$ cat src/rtl/vreg_port_arbiter_pkg.sv
// Shared types for the vector register file port arbiter.
// Requester ids, operation class and controller state encodings live here.
package vreg_port_arbiter_pkg;

    localparam int ARB_NUM_REQ = 4;
    localparam int ARB_ID_W    = $clog2(ARB_NUM_REQ);

    typedef enum logic {
        ARB_RD = 1'b0,
        ARB_WR = 1'b1
    } arb_op_e;

    typedef enum logic [1:0] {
        IDLE  = 2'd0,
        ISSUE = 2'd1,
        STALL = 2'd2
    } arb_state_e;

    typedef logic [ARB_ID_W-1:0] req_id_t;

    // Round-robin successor of a requester id, wrapping at the last requester.
    function automatic req_id_t next_id(input req_id_t id);
        if (id == req_id_t'(ARB_NUM_REQ - 1)) begin
            return '0;
        end
        return id + 1'b1;
    endfunction

endpackage

$ cat src/rtl/vreg_port_arbiter_rr_pick.sv
// Combinational round-robin picker: first set bit of mask at or after ptr,
// wrapping from N-1 back to 0.
module vreg_port_arbiter_rr_pick
    import vreg_port_arbiter_pkg::*;
#(
    parameter int N    = ARB_NUM_REQ,
    parameter int ID_W = ARB_ID_W
) (
    input  logic [N-1:0]    mask,
    input  logic [ID_W-1:0] ptr,
    output logic            found,
    output logic [ID_W-1:0] idx
);

    logic [2*N-1:0]  doubled;
    logic [N-1:0]    rotated;
    logic [ID_W-1:0] offset;
    logic [ID_W:0]   sum;

    // Rotate so ptr lands on bit 0; the lowest set bit is then the winner's distance from ptr.
    always_comb begin
        doubled = {mask, mask} >> ptr;
        rotated = doubled[N-1:0];
        found   = 1'b0;
        offset  = '0;
        for (int k = N - 1; k >= 0; k--) begin
            if (rotated[k]) begin
                found  = 1'b1;
                offset = ID_W'(k);
            end
        end
        sum = {1'b0, ptr} + {1'b0, offset};
        if (sum >= (ID_W + 1)'(N)) begin
            sum = sum - (ID_W + 1)'(N);
        end
        idx = sum[ID_W-1:0];
    end

endmodule

$ cat src/rtl/vreg_port_arbiter.sv
// Shares one vector register file port among NUM_REQ requesters with round-robin grant
// and in-order read response routing. Define VREG_ARB_WR_PRIO_EN for write priority.
module vreg_port_arbiter
    import vreg_port_arbiter_pkg::*;
#(
    parameter int NUM_REQ    = ARB_NUM_REQ,
    parameter int DATA_W     = 64,
    parameter int IDX_W      = 5,
    parameter int MAX_OUT    = 4,
    parameter int STARVE_LIM = 8
) (
    input  logic                      clk,
    input  logic                      reset,
    input  logic [NUM_REQ-1:0]        req_vld,
    input  logic [NUM_REQ-1:0]        req_we,
    input  logic [NUM_REQ*IDX_W-1:0]  req_idx,
    input  logic [NUM_REQ*DATA_W-1:0] req_wdata,
    output logic [NUM_REQ-1:0]        req_grant,
    output logic [NUM_REQ-1:0]        rsp_vld,
    output logic [DATA_W-1:0]         rsp_data,
    output logic                      rf_vld,
    output logic                      rf_we,
    output logic [IDX_W-1:0]          rf_idx,
    output logic [DATA_W-1:0]         rf_wdata,
    input  logic                      rf_ready,
    input  logic                      rf_rsp_vld,
    input  logic [DATA_W-1:0]         rf_rsp_data,
    output logic                      err_orphan
);

    localparam int PTR_W = $clog2(MAX_OUT);
    localparam int CNT_W = PTR_W + 1;

    if (NUM_REQ != ARB_NUM_REQ || (1 << PTR_W) != MAX_OUT || STARVE_LIM < 1) begin : g_param_check
        $error("vreg_port_arbiter: unsupported parameterisation");
    end

    req_id_t             rr_ptr;
    req_id_t             tag_mem [MAX_OUT];
    logic [PTR_W-1:0]    wr_ptr;
    logic [PTR_W-1:0]    rd_ptr;
    logic [CNT_W-1:0]    count;
    arb_state_e          state;

    logic                rd_blocked;
    logic [NUM_REQ-1:0]  elig;
    logic                any_elig;
    req_id_t             winner;
    logic                grant_fire;
    arb_op_e             win_op;
    logic                push;
    logic                pop;

    // A response popping this cycle frees a slot, so a full FIFO only blocks reads without one.
    assign rd_blocked = (count == CNT_W'(MAX_OUT)) && !rf_rsp_vld;
    assign elig       = reset ? '0 : (req_vld & (req_we | {NUM_REQ{!rd_blocked}}));

`ifdef VREG_ARB_WR_PRIO_EN
    localparam int STARVE_W = $clog2(STARVE_LIM + 1);

    logic [STARVE_W-1:0] starve_cnt;
    logic [NUM_REQ-1:0]  rd_mask;
    logic [NUM_REQ-1:0]  wr_mask;
    logic                rd_found;
    logic                wr_found;
    req_id_t             rd_pick;
    req_id_t             wr_pick;
    logic                read_force;

    assign rd_mask = elig & ~req_we;
    assign wr_mask = elig & req_we;

    vreg_port_arbiter_rr_pick #(.N(NUM_REQ), .ID_W(ARB_ID_W)) u_rd_pick (
        .mask  (rd_mask),
        .ptr   (rr_ptr),
        .found (rd_found),
        .idx   (rd_pick)
    );

    vreg_port_arbiter_rr_pick #(.N(NUM_REQ), .ID_W(ARB_ID_W)) u_wr_pick (
        .mask  (wr_mask),
        .ptr   (rr_ptr),
        .found (wr_found),
        .idx   (wr_pick)
    );

    assign read_force = (starve_cnt == STARVE_W'(STARVE_LIM)) && rd_found;
    assign winner     = (wr_found && !read_force) ? wr_pick : rd_pick;
    assign any_elig   = rd_found | wr_found;

    // Counts write grants taken while a read was waiting; any read grant resets it.
    always_ff @(posedge clk) begin
        if (reset) begin
            starve_cnt <= '0;
        end else if (grant_fire) begin
            if (win_op == ARB_RD) begin
                starve_cnt <= '0;
            end else if (rd_found && starve_cnt != STARVE_W'(STARVE_LIM)) begin
                starve_cnt <= starve_cnt + 1'b1;
            end
        end
    end
`else
    vreg_port_arbiter_rr_pick #(.N(NUM_REQ), .ID_W(ARB_ID_W)) u_pick (
        .mask  (elig),
        .ptr   (rr_ptr),
        .found (any_elig),
        .idx   (winner)
    );
`endif

    always_comb begin
        rf_we    = 1'b0;
        rf_idx   = '0;
        rf_wdata = '0;
        for (int i = 0; i < NUM_REQ; i++) begin
            if (winner == req_id_t'(i)) begin
                rf_we    = req_we[i];
                rf_idx   = req_idx[i*IDX_W +: IDX_W];
                rf_wdata = req_wdata[i*DATA_W +: DATA_W];
            end
        end
    end

    assign rf_vld     = any_elig;
    assign grant_fire = any_elig & rf_ready;
    assign win_op     = rf_we ? ARB_WR : ARB_RD;
    assign push       = grant_fire && (win_op == ARB_RD);
    assign pop        = rf_rsp_vld && (count != '0);

    always_comb begin
        req_grant = '0;
        if (grant_fire) begin
            req_grant[winner] = 1'b1;
        end
    end

    // Tag FIFO records which requester owns each outstanding read; responses return in order.
    always_ff @(posedge clk) begin
        if (reset) begin
            rr_ptr     <= '0;
            wr_ptr     <= '0;
            rd_ptr     <= '0;
            count      <= '0;
            rsp_vld    <= '0;
            rsp_data   <= '0;
            err_orphan <= 1'b0;
        end else begin
            if (grant_fire) begin
                rr_ptr <= next_id(winner);
            end
            if (push) begin
                tag_mem[wr_ptr] <= winner;
                wr_ptr          <= wr_ptr + 1'b1;
            end
            rsp_vld <= '0;
            if (pop) begin
                rsp_vld[tag_mem[rd_ptr]] <= 1'b1;
                rsp_data                 <= rf_rsp_data;
                rd_ptr                   <= rd_ptr + 1'b1;
            end else if (rf_rsp_vld) begin
                err_orphan <= 1'b1;
            end
            if (push && !pop) begin
                count <= count + 1'b1;
            end else if (pop && !push) begin
                count <= count - 1'b1;
            end
        end
    end

    // Debug-only controller state; the winner is recomputed every cycle so STALL never locks.
    always_ff @(posedge clk) begin
        if (reset) begin
            state <= IDLE;
        end else if (!any_elig) begin
            state <= IDLE;
        end else if (rf_ready) begin
            state <= ISSUE;
        end else begin
            state <= STALL;
        end
    end

    a_issue_after_grant: assert property (@(posedge clk) disable iff (reset)
        (state == ISSUE) |-> $past(grant_fire));

    a_count_bound: assert property (@(posedge clk) disable iff (reset)
        count <= CNT_W'(MAX_OUT));

endmodule

$ cat config.mk
export PLATFORM = ihp-sg13g2
export DESIGN_NAME = vreg_port_arbiter
export DESIGN_NICKNAME = d
export VERILOG_FILES = /design/src/rtl/vreg_port_arbiter_pkg.sv /design/src/rtl/vreg_port_arbiter_rr_pick.sv /design/src/rtl/vreg_port_arbiter.sv
export SDC_FILE = /design/constraint.sdc
export NUM_CORES = 1
export LEC_CHECK = 0
export BUFFER_PORTS_ARGS = -buffer_cell sg13g2_buf_2
export CELL_PAD_IN_SITES_DETAIL_PLACEMENT = 0
export CELL_PAD_IN_SITES_GLOBAL_PLACEMENT = 1
export CORE_UTILIZATION = 30
export DETAILED_ROUTE_END_ITERATION = 6
export GPL_TIMING_DRIVEN = 0
export PLACE_DENSITY_LB_ADDON = 0.1
export SLEW_MARGIN = 15
export SYNTH_ARGS = -nofsm -noshare
export SYNTH_HDL_FRONTEND = slang
export SYNTH_SLANG_ARGS = --single-unit
$ cat constraint.sdc
create_clock -name clk -period 2.7 [get_ports clk]
set_input_delay 0.54 -clock clk [delete_from_list [all_inputs] [get_ports clk]]
set_output_delay 0.54 -clock clk [all_outputs]
set_load 0.02 [all_outputs]
; Word level (Yosys, flattened, before mapping)
; Memory sizes are Yosys's and may differ from the RTL's. A register that Yosys moved wholly into a read port is not among the register bits.
; Index checks and enable logic that the tools add are counted.
[totals]
ff_bits = 78
mem_bits_rw = 8
inputBits = 352
output_inout_bits = 144
word_cells = 86
n_memories = 1
[classes]
addsub = 7
order_cmp = 5
n_eq_ne = 4
n_shift = 1
mux = 40
n_bitwise = 5
reduce_logical = 16
[mem_list]
columns = name, words, word_bits, read_ports, rd_clocked_by_memory_dff, wr, line_no
row1 = tag_mem, 4, 2, 1, 1, 1, vreg_port_arbiter.sv:39  ; req_id_t tag_mem [MAX_OUT];
[op_table]
columns = cell, count
row1 = 64-bit 2-to-1 mux, 4
row2 = 5-bit 2-to-1 mux, 4
row3 = 2-bit 2-to-1 mux, 9
row4 = 1-bit 2-to-1 mux, 17
row5 = 4-bit 2-to-1 mux, 2
row6 = 8-bit by 2-bit right shift with 4-bit output, 1
row7 = 1-bit logical AND, 7
row8 = "2-bit by 1-bit adder with 2-bit output, second input constant", 3
row9 = "2-bit by 3-bit < comparator with 1-bit output, second input constant", 2
row10 = 3-bit 2-to-1 mux, 2
row11 = 4-bit bitwise AND, 1
row12 = 1-bit demux with 2-bit select, 2
row13 = "2-bit equality test, second input constant", 2
row14 = "2-bit by 1-bit greater-or-equal comparator with 1-bit output, second input constant", 2
row15 = 1-bit logical NOT, 4
row16 = 4-bit OR, 1
row17 = 2-bit by 2-bit adder with 3-bit output, 1
row18 = "3-bit by 1-bit adder with 3-bit output, second input constant", 1
row19 = "3-bit equality test, second input constant", 1
row20 = "3-bit greater-or-equal comparator, second input constant", 1
row21 = 3-bit nonzero test, 1
row22 = "3-bit by 1-bit subtractor with 3-bit output, second input constant", 1
row23 = "2-bit by 1-bit equality test with 1-bit output, second input constant", 1
row24 = 2-bit logical NOT, 1
row25 = other kinds (6), 7

; Longest topological paths before layout
; Gate-level depths: netlist (run 1).
[depth]
ltp_word = 26
ltp_mapped = 12
mapped_depth_nobuf = 9

; By module
; A second synthesis (run 1) with hierarchy kept.
[unflattened]
hier_cells = 498
hier_area_um2 = 9997.3
[modules_own_cells]
columns = mod, instances, cells_per_inst, area_per_inst_um2, seq_area_each_um2
row1 = vreg_port_arbiter, 1, 481, 9834.0, 4311.0
row2 = vreg_port_arbiter_rr_pick, 1, 17, 163.3, 0.0

; Least setup slack after synthesis (run 1)
; No wires, ideal clock.
[synth_path]
path_kind = input -> output
start = input rf_rsp_vld
end = output rf_wdata[1]
arrival_ns = 1.877
t_required_ns = 2.160
path_slack_ns = 0.283
cell_stages = 10
n_path_buf = 2
path_cell_list = nor2b_2 > nand3_1 > a221oi_1 > nor2b_1 > or2_1 > and2_1 > buf_1 > buf_1 > a21oi_1 > o21ai_1
[synth_between]
elab_chain_len = 19
word_cells_on_any_way = 23
cone_classes = add/sub (2) / order compare (1) / eq/ne (3) / shift (1) / mux (10) / bitwise (2) / reduce/logical (4)
[synth_lines]
columns = item, line_no
row1 = "start, declared", vreg_port_arbiter.sv:26  ; input logic rf_rsp_vld,
row2 = 1-bit logical NOT (*), vreg_port_arbiter.sv:55  ; assign rd_blocked = (count == CNT_W'(MAX_OUT)) && !rf_rsp_vld;
row3 = 1-bit logical AND (*), vreg_port_arbiter.sv:55
row4 = 1-bit logical NOT (*), vreg_port_arbiter.sv:56  ; assign elig = reset ? '0 : (req_vld & (req_we | {NUM_REQ{!rd_blocked}}));
row5 = 4-bit OR (*), vreg_port_arbiter.sv:56
row6 = 4-bit bitwise AND (*), vreg_port_arbiter.sv:56
row7 = 4-bit 2-to-1 mux (*), vreg_port_arbiter.sv:56
row8 = 8-bit by 2-bit right shift with 4-bit output (*), vreg_port_arbiter_rr_pick.sv:22  ; doubled = {mask, mask} >> ptr;
row9 = 2-bit 2-to-1 mux (3 in series), vreg_port_arbiter_rr_pick.sv:27  ; if (rotated[k]) begin
row10 = 2-bit 2-to-1 mux (*), vreg_port_arbiter_rr_pick.sv:27
row11 = 2-bit by 2-bit adder with 3-bit output (*), vreg_port_arbiter_rr_pick.sv:32  ; sum = {1'b0, ptr} + {1'b0, offset};
row12 = 3-bit greater-or-equal comparator / 2-bit by 1-bit subtractor with 2-bit output (equally long branches), "vreg_port_arbiter_rr_pick.sv:33, vreg_port_arbiter_rr_pick.sv:34"
row13 = 2-bit 2-to-1 mux (*), vreg_port_arbiter_rr_pick.sv:33  ; if (sum >= (ID_W + 1)'(N)) begin
row14 = 2-bit logical NOT, vreg_port_arbiter.sv:117  ; if (winner == req_id_t'(i)) begin
row15 = 64-bit 2-to-1 mux (3 in series), vreg_port_arbiter.sv:117
row16 = 64-bit 2-to-1 mux (*), vreg_port_arbiter.sv:117
row17 = "end, declared", vreg_port_arbiter.sv:24  ; output logic [DATA_W-1:0] rf_wdata,
; Every way passes the cells marked *; elsewhere a longest branch is shown, timed or not.

; Worst setup path after layout (run 1)
[layout_path]
start = input rf_rsp_vld
end = output rf_wdata[50]
; Same word-level chain as after synthesis.

==> impl_metrics.tcl, run 1 <==
set metrics [dict create \
    first_pass_iters 5 \
    chipHeight_um 224 \
    place_congestion 0.696 \
    share_of_the_yosys_chip_area_belonging_to_registers 0.403 \
    dp.cells 1398 \
    critical_path.reg2reg.endpoint "tag_mem[0][1]" \
    critical_path.max_stage_delay_ns 0.29 \
    post_synthesis_area_per_instance_um2 14.1 \
    report.final.slew_viol_count 0 \
    synthDominantCellAreaShare 0.403 \
    layout.filler_cells 2120 \
    post_route_cells_drive_above_1_share 0.455 \
    die_width_um 224 \
    route.detailed.vias_per_inst 5.43 \
    failing_checks "max-fanout violations" \
    placeableCoreArea_um2 34900 \
    placementRows 49 \
    synth_top_cells_by_area "dfrbpq_1, nand2_1, mux2_1" \
    dp_hpwl_um 39800 \
    grt_pass1_vias 8144 \
    synth_seq_cells 88 \
    syn-instance-count 760 \
    cts_htree_levels 4 \
    cts.path.max_buffers 2 \
    slew_headroom 0.901 \
    netlist.top_cell.by_area "dfrbpq_1" \
    p_leak_nw 1140 \
    setup.worst_path.start_class "input port" \
    power.ir.vdd_worst_uv 9440 \
    setup_tns_ns 0 \
    reg2reg_slack_ns 0.37 \
    crit_path_frequent_cell "buf_8" \
    clkSlewWorstSetupHoldPaths_ns 0.03 \
    worst-path-buf-inv 6 \
    path_max_fanout 8 \
    crit_chain "buf_8, nor2b_2, nand3_1, buf_1, buf_2, and2_1, a22oi_1, a221oi_1, or3_2, buf_8, buf_16, nand2_1, nand2_2, buf_8" \
    hold_ep "err_orphan" \
    cp.arrival_ns 2.10 \
    final_hold_viol_count 0 \
    final-seq-area_um2 4310 \
    grt_start_max_net_pins 17 \
    postRouteWirelength_um 46600 \
    boundaryPins 496 \
    rsz_0062_raised_after_global_routing "yes" \
    status "complete, but fails checks" \
    num_vias 7894 \
    netlist-cell-type-count 34 \
    timing.final.crit_share 0.979 \
    fanout_violations 1 \
    layout.cells.most_common "buf_2" \
    gr-usage-all-layers 0.117 \
    most_used_cells_in_the_layout_excluding_fill_and_tap_cells "buf_2, nand2_1, a21oi_1" \
    buffer_ports.inserted 493 \
    timing.critical_path.to_type "output port" \
    layout.nets 1800 \
    min-delay-start "err_orphan" \
    total_of_warnings_raised_by_yosys 1 \
    clock_tree_from_tritoncts "built" \
    min_delay_path_depth 2 \
    worst_skew_ns 0.0262 \
    tap_cells 0 \
    pre_cts_slack_ns -0.321 \
    fin_util 0.534 \
    detailedRoute.firstIterationViolations 312 \
    worst_slack_ns 0.0568 \
    hold_slack_ns 0.279 \
    areaGrowthSynthToFinish_pct 74.1 \
    tightestPinTransition_ns 0.247 \
    fp.dieArea_um2 50100 \
    holdCritPathClass "register to register" \
    grt_antenna_before_repair 0 \
    finalNonFillerCells 1454 \
    clock_network_latency_to_the_later_pin_of_the_worst_skew_pair_ns 0.31 \
    power_density_nw_per_um2 268 \
    clock-root-buffer "buf_8" \
    multiInputGateArea_um2 6040 \
    finalSetupViolCount 0 \
    final.min_clock_period_ns 2.64 \
    max-cap-violations 0 \
    grt_pass1_wl_um 64300 \
    reg2regPathDepth 15 \
    timing.rr.start "count[2]" \
    tritoncts.num_buffers 17 \
    worst-setup-path-type "input port to output port" \
    synth_area_um2 10700 \
    remaining_drc_errors 0 \
    start_util 0.307 \
    antenna_left 0 \
    numClockSinks 88 \
    required_ns 2.16 \
    setup.worst_path.start "rf_rsp_vld" \
    critical_path.top_delay_family "simple AND/OR/NAND/NOR gates" \
    synth_flop_cell "dfrbpq_1" \
    total_grt_overflow 0 \
    max_clock_freq_mhz 378 \
    avgRoutedWirePerCell_um 32.1 \
    antenna-diode-count 0 \
    slowest_stage "or3_2" \
]
## power by group
group          internal [mW]  switching [mW]  total (mW)
logic                  0.786           0.822        1.61
clock network          0.896           0.423        1.32
registers               2.00          0.0561        2.06
total                   3.68            1.30        4.98
## kinds of logic (layout without fill, tap and decap cells)
| group | Yosys count | count (layout) | synth area share |
|---|---|---|---|
| simple gates | 312 | 312 | 0.229 |
| compound gates | 209 | 209 | 0.194 |
| buf+inv | 83 | 690 | 0.0565 |
| mux | 63 | 63 | 0.111 |
| other cells | 1 | 88 | 0.000679 |
| flops | 88 | 88 | 0.403 |
| xor+xnor | 4 | 4 | 0.00543 |
## cell type report
class / count / area share
clock inverters: 8 / 0.00234
tie cells: 88 / 0.0343
inverters: 14 / 0.00409
repair buffers: 584 / 0.327
multi-input cells: 588 / 0.324
clock buffers: 17 / 0.0402
flip-flops and latches: 88 / 0.232
plain buffers: 67 / 0.0357
## worst min-delay path, cell delays in order (launching register included)
cell	delay [ns]
dfrbpq_1	0.18
a21oi_1	0.04
nor2_1	0.03
## routing by layer
| metal | global-route usage | routed length (µm) |
|---|---|---|
| Metal3 | 0.213 | 23400 |
| Metal2 | 0.257 | 21900 |
| Metal4 | 0.000954 | 1380 |
| Metal5 | 0 | 0 |
## sequential cells by signal, indices dropped and copies added, names as in the netlist, named ones only
| signal | count |
|---|---|
| rd_ptr | 2 |
| count | 3 |
| err_orphan | 1 |
| wr_ptr | 2 |
| rsp_data | 64 |
| rsp_vld | 4 |
| tag_mem | 8 |
| rr_ptr | 2 |
## worst max-delay path by stage
stage,to,slack [ns],depth (start not counted)
2_1_floorplan,rf_wdata[1],0.28,10
3_3_place_gp,rf_wdata[14],-0.20,12
3_5_place_dp,rf_wdata[56],-0.32,13
4_1_cts,rf_wdata[14],0.002,14
5_1_grt,rf_wdata[25],-0.11,14
6_report,rf_wdata[50],0.06,14
## what timing repair did
action | in CTS | in global routing
setup endpoints to repair | 71 | 71
pin swaps | 4 | 25
hold buffers | 0 | 0
cloned | 0 | 0
resized for setup | 45 | 200
setup buffers | 7 | 26
## synth_stat cells (2+ instances only)
cell type	instances
inv_1	14
nor2b_1	3
and3_1	3
a221oi_1	6
buf_2	2
nor3_1	2
xnor2_1	3
nor4_1	2
nor3_2	3
a21o_1	3
nand2b_1	3
mux2_1	61
buf_1	65
mux4_1	2
dfrbpq_1	88
nand3_1	7
nor2_1	15
o21ai_1	27
nand4_1	2
a22oi_1	78
nand3b_1	3
a21oi_1	95
and2_1	29
nand2_1	234
## through the flow
step / power (mW) / cell area, µm²
detailed placement: 3.42 / 16200
floorplan: 2.78 / 11300
CTS: 4.78 / 17200
finish: 4.98 / 18600
global route: 5.20 / 18600
global placement: 3.37 / 15800
No activity file was read; power rests on OpenSTA's default activity.
==> inputs of run 2 (changes only) <==
--- a/config.mk
+++ b/config.mk
@@ -8,6 +8,7 @@
 export BUFFER_PORTS_ARGS = -buffer_cell sg13g2_buf_2
 export CELL_PAD_IN_SITES_DETAIL_PLACEMENT = 0
 export CELL_PAD_IN_SITES_GLOBAL_PLACEMENT = 1
+export CORE_MARGIN = 22
 export CORE_UTILIZATION = 30
 export DETAILED_ROUTE_END_ITERATION = 6
 export GPL_TIMING_DRIVEN = 0
==> run 2 against run 1 <==
Net effect:
- sequential share of layout area rose by 0.58 points
- first-iteration DRC count rose by 2.2%
- critical path type unchanged
- worst setup slack got worse by 0.0067 ns
- power fell by 1.6%
- combinational power fell by 4%
- die area rose by 8.2%
- sequential power barely moved
- largest power group unchanged
- global-route usage fell by 0.32 points
- non-clock buffer count fell by 6
- register-to-register slack got worse by 0.03 ns
- fmax fell by 0.25%
- the run still ends with max-fanout violations unresolved
==> impl_metrics.tcl, run 2 (synthesized netlist as in run 1, its figures left out) <==
set metrics [dict create \
    status "complete, but fails checks" \
    failing_checks "max-fanout violations" \
    clock_tree_from_tritoncts "built" \
    timing.final.crit_share 0.981 \
    power_density_nw_per_um2 270 \
    worst-setup-path-type "input port to output port" \
    post_route_cells_drive_above_1_share 0.417 \
    setup.worst_path.start_class "input port" \
    max_clock_freq_mhz 377 \
    total_grt_overflow 0 \
    multiInputGateArea_um2 5870 \
    antenna-diode-count 0 \
    wl_metal4_um 1220 \
    timing.critical_path.to_type "output port" \
    reg2regPathDepth 14 \
    required_ns 2.16 \
    avgRoutedWirePerCell_um 33.5 \
    gr-usage-all-layers 0.114 \
    worst_skew_ns 0.00533 \
    grt_start_max_net_pins 17 \
    boundaryPins 496 \
    slowest_stage "a221oi_1" \
    numClockSinks 88 \
    layout.filler_cells 2175 \
    p_leak_nw 1160 \
    layout.cells.most_common "buf_2" \
    dp.cells 1398 \
    largest_register "rsp_data" \
    fp.dieArea_um2 54200 \
    antenna_left 0 \
    first_pass_iters 4 \
    most_used_cells_in_the_layout_excluding_fill_and_tap_cells "buf_2, nand2_1, a21oi_1" \
    clock_network_latency_to_the_later_pin_of_the_worst_skew_pair_ns 0.29 \
    dp_hpwl_um 42400 \
    grt_pass1_wl_um 66000 \
    holdCritPathClass "register to register" \
    grt_pass1_vias 8095 \
    drt-metal2-wl_um 22200 \
    layout.nets 1794 \
    reg_top3 "rsp_data: 64 flops, tag_mem: 8 flops, rsp_vld: 4 flops" \
    max-cap-violations 0 \
    detailedRoute.firstIterationViolations 319 \
    min_delay_path_depth 2 \
    grt_antenna_before_repair 0 \
    placementRows 49 \
    critical_path.max_stage_delay_ns 0.20 \
    path_max_fanout 8 \
    tightestPinTransition_ns 0.228 \
    die_width_um 233 \
    design_area_um2 18200 \
    clkSlewWorstSetupHoldPaths_ns 0.03 \
    placedInstanceArea_um2 16200 \
    final_hold_viol_count 0 \
    report.final.slew_viol_count 0 \
    metal3_wirelength_um 25100 \
    final.min_clock_period_ns 2.65 \
    fanout_violations 1 \
    postRouteWirelength_um 48500 \
    start_util 0.306 \
    rsz_0062_raised_after_global_routing "yes" \
    cts.path.max_buffers 2 \
    crit_chain "buf_4, nor2b_2, nand3_1, buf_1, a221oi_1, nor2b_2, o21ai_1, buf_8, buf_1, buf_8, mux2_1, nand2_1, nand2_1, buf_2" \
    slew_headroom 0.909 \
    tritoncts.num_buffers 17 \
    chipHeight_um 233 \
    remaining_drc_errors 0 \
    cp.arrival_ns 2.11 \
    route.detailed.vias_per_inst 5.34 \
    final-seq-area_um2 4310 \
    pre_cts_slack_ns -0.375 \
    clock-root-buffer "buf_8" \
    num_vias 7730 \
    buffer_ports.inserted 493 \
    areaGrowthSynthToFinish_pct 69.7 \
    finalNonFillerCells 1448 \
    finalSetupViolCount 0 \
    worst_slack_ns 0.0501 \
    placeableCoreArea_um2 34900 \
    hold_slack_ns 0.287 \
    power.ir.vdd_worst_uv 5200 \
    largest_reg_flops 64 \
    tap_cells 0 \
    cts_htree_levels 4 \
    place_congestion 0.722 \
]
run 2: cell types whose count changed in the layout (fill, tap and decap cells not counted), moves of 6 or more:
| cell | delta |
|---|---|
| buf_8 | -12 |
| buf_2 | +7 |
| nand2_1 | +54 |
| a21oi_1 | -6 |
| nand2_2 | -54 |
| a21oi_2 | +6 |
run 2: through the flow:
step	utilization	TNS, ns	total power, mW
6_report	0.519	0	4.91
5_1_grt	0.519	-1.01	5.12
2_1_floorplan	-	0	2.78
3_5_place_dp	0.464	-15.81	3.43
3_3_place_gp	0.452	-9.00	3.38
4_1_cts	0.493	0	4.79
run 2: worst paths after layout:
| kind | start | to | slack [ns] |
|---|---|---|---|
| setup / recovery | rf_rsp_vld | rf_wdata[19] | 0.05 |
| hold / removal | err_orphan | err_orphan | 0.29 |
| setup reg to reg | count[1] | tag_mem[0][0] | 0.34 |
| hold reg to reg | err_orphan | err_orphan | 0.29 |
run 2: per-layer routing:
layer,GRT usage,part of all wire
Metal2,0.246,0.46
Metal3,0.211,0.52
Metal4,0.000566,0.025
Metal5,0,0.00062
run 2: layout make-up:
class	instances	share of cell area
multi-input cells	588	0.323
repair buffers	578	0.315
flip-flops and latches	88	0.238
clock buffers	17	0.0413
plain buffers	67	0.0406
tie cells	88	0.0352
inverters	14	0.00420
clock inverters	8	0.00240
run 2: repair_timing:
| item | in CTS | in global routing |
|---|---|---|
| gates resized for setup | 44 | 121 |
| setup buffers | 10 | 17 |
| setup endpoints to repair | 72 | 63 |
| hold endpoints to repair | 0 | 0 |
| hold buffers | 0 | 0 |
| pin swaps | 7 | 19 |
run 2: critical path, delay by kind of cell:
family                 cells  cell delay [ns]
and+or+nand+nor            5             0.51
AOI/OAI and AO/OA          2             0.30
buffers and inverters      6             0.62
muxes                      1             0.13
run 2: power by group:
part | total, mW | switching (mW) | internal [mW]
logic | 1.54 | 0.808 | 0.730
registers | 2.05 | 0.0557 | 2.00
clock network | 1.31 | 0.419 | 0.895
==> inputs of run 3 (changes only) <==
--- a/config.mk
+++ b/config.mk
@@ -8,7 +8,7 @@
 export BUFFER_PORTS_ARGS = -buffer_cell sg13g2_buf_2
 export CELL_PAD_IN_SITES_DETAIL_PLACEMENT = 0
 export CELL_PAD_IN_SITES_GLOBAL_PLACEMENT = 1
-export CORE_MARGIN = 22
+export CORE_MARGIN = 35
 export CORE_UTILIZATION = 30
 export DETAILED_ROUTE_END_ITERATION = 6
 export GPL_TIMING_DRIVEN = 0
==> run 3 against run 2 <==
Net effect:
- the run still ends with max-fanout violations unresolved
- final cell count increased by 0.35%
- clock-buffer cell count unchanged
- sequential share of layout area is 0.11 points lower
- first-iteration DRC count rose by 49%
- hold slack better by 0.0068 ns
- power rose by 1.1%
- critical path type unchanged
- highest routed layer unchanged
==> impl_metrics.tcl, run 3 (synthesized netlist as in run 1, its figures left out) <==
set metrics [dict create \
    share_comb_of_total_power 0.319 \
    power.ir.vdd_worst_uv 7590 \
    grt_pass1_wl_um 71600 \
    reg2reg_slack_ns 0.39 \
    postRouteWirelength_um 55100 \
    fp.dieArea_um2 67000 \
    start_util 0.306 \
    clkSlewWorstSetupHoldPaths_ns 0.03 \
    avgRoutedWirePerCell_um 37.9 \
    tritoncts.num_buffers 17 \
    power_density_nw_per_um2 272 \
    numClockSinks 88 \
    power_switching_share 0.265 \
    tightestPinTransition_ns 0.244 \
    timing.final.crit_share 0.968 \
    remaining_drc_errors 0 \
    rsz_0062_raised_after_global_routing "yes" \
    number_of_hold_repair_buffers_added_at_the_cts_stage 0 \
    placedInstanceArea_um2 16200 \
    total_grt_overflow 0 \
    layout.cells.most_common "buf_2" \
    reg2regPathDepth 14 \
    post_route_cells_drive_above_1_share 0.425 \
    grt_start_max_net_pins 17 \
    cts.path.max_buffers 2 \
    boundaryPins 496 \
    antenna-diode-count 0 \
    holdCritPathClass "register to register" \
    detailedRoute.firstIterationViolations 476 \
    power.sequential.fraction 0.414 \
    status "complete, but fails checks" \
    layout.filler_cells 2171 \
    placeableCoreArea_um2 34900 \
    slowest_stage "nand3_1" \
    first_pass_iters 5 \
    reg_top3 "rsp_data: 64 flops, tag_mem: 8 flops, rsp_vld: 4 flops" \
    design_area_um2 18200 \
    finalSetupViolCount 0 \
    required_ns 2.16 \
    largest_register "rsp_data" \
    path_max_fanout 8 \
    grt_pass1_vias 8188 \
    min-delay-start "rsp_data[6]" \
    tap_cells 0 \
    cp.arrival_ns 2.07 \
    dp_hpwl_um 48200 \
    place_congestion 0.681 \
    max_clock_freq_mhz 383 \
    worst-setup-path-type "input port to output port" \
    crit_chain "buf_4, nor2b_2, nand3_1, buf_2, a22oi_1, nand2_1, a21oi_1, buf_1, buf_4, buf_2, buf_4, a22oi_1, o21ai_1, buf_2" \
    critical_path.reg2reg.endpoint "count[2]" \
    final_hold_viol_count 0 \
    final-seq-area_um2 4310 \
    failing_checks "max-fanout violations" \
    final.min_clock_period_ns 2.61 \
    timing.rr.start "count[2]" \
    critical_path.max_stage_delay_ns 0.17 \
    clockPowerShare 0.266 \
    most_used_cells_in_the_layout_excluding_fill_and_tap_cells "buf_2, nand2_1, a21oi_1" \
    worst_skew_ns 0.0171 \
    fanout_violations 1 \
    buffer_ports.inserted 493 \
    largest_reg_flops 64 \
    chipHeight_um 259 \
    route.detailed.vias_per_inst 5.42 \
    antenna_left 0 \
    areaGrowthSynthToFinish_pct 70.6 \
    min_delay_path_depth 2 \
    hold_ep "rsp_data[6]" \
    setup.worst_path.start_class "input port" \
    placementRows 49 \
    switching_power_mw 1.32 \
    report.final.slew_viol_count 0 \
    cts_htree_levels 4 \
    clock-root-buffer "buf_8" \
    p_leak_nw 1160 \
    multiInputGateArea_um2 5890 \
    clock_tree_from_tritoncts "built" \
    max-cap-violations 0 \
    slew_headroom 0.903 \
    layout.nets 1799 \
    die_width_um 259 \
    hold_slack_ns 0.294 \
    gr-usage-all-layers 0.104 \
    num_vias 7881 \
    timing.critical_path.to_type "output port" \
    grt_antenna_before_repair 0 \
    p_int_mw 3.64 \
    clock_network_latency_to_the_later_pin_of_the_worst_skew_pair_ns 0.30 \
]
[run 3: power by group through the flow]
stage          Combinational, mW  Sequential (mW)  Clock [mW]
2_1_floorplan              0.652             2.13           0
3_3_place_gp                1.33             2.07           0
3_5_place_dp                1.39             2.07           0
4_1_cts                     1.41             2.06        1.35
5_1_grt                     1.71             2.07        1.41
6_report                    1.58             2.06        1.32
[run 3: area by class of cell]
type / count / area share
Multi-Input combinational cell: 588 / 0.323
Timing Repair Buffer: 583 / 0.318
Sequential cell: 88 / 0.236
Clock buffer: 17 / 0.0411
Buffer: 67 / 0.0397
Tie cell: 88 / 0.0350
Inverter: 14 / 0.00428
Clock inverter: 8 / 0.00239
[run 3: repair_timing]
action                                 in CTS  in global routing
setup endpoints to repair                  72                 68
endpoints found under the hold margin       0                  0
pin swaps                                   4                 22
setup buffers                               7                 25
gates resized for setup                    36                151
gates cloned                                0                  0
[run 3: worst max path at each step]
stage                from           end  slack, ns
2_1_floorplan  rf_rsp_vld   rf_wdata[1]       0.28
5_1_grt        rf_rsp_vld     rf_idx[2]      -0.05
6_report       rf_rsp_vld  rf_wdata[10]       0.09
4_1_cts        rf_rsp_vld  rf_wdata[18]     0.0004
3_5_place_dp   rf_rsp_vld  rf_wdata[10]      -0.36
3_3_place_gp   rf_rsp_vld  rf_wdata[10]      -0.32
[run 3: routing by layer]
layer / global-route usage / vias up / wire [µm]
Metal2: 0.213 / 3711 / 24100
Metal5: 0 / - / 10
Metal3: 0.201 / 167 / 29600
Metal4: 0.000905 / 2 / 1370
Metal1: - / 4001 / -
[run 3: per-stage QoR]
stage	instances	setup TNS (ns)	power, mW	setup slack, ns	utilization
2_1_floorplan	847	0	2.78	0.283	-
3_3_place_gp	1340	-9.70	3.40	-0.315	0.452
3_5_place_dp	1398	-17.03	3.46	-0.365	0.464
4_1_cts	1428	0	4.81	0.000382	0.491
5_1_grt	1453	-1.05	5.18	-0.0477	0.522
6_report	1453	0	4.96	0.0865	0.522
[run 3: worst max-delay path: cells and delay by family]
kind	cells	cell delay [ns]
AND/OR/NAND/NOR	3	0.36
AO/OA/AOI/OAI	4	0.36
buffers and inverters	7	0.82
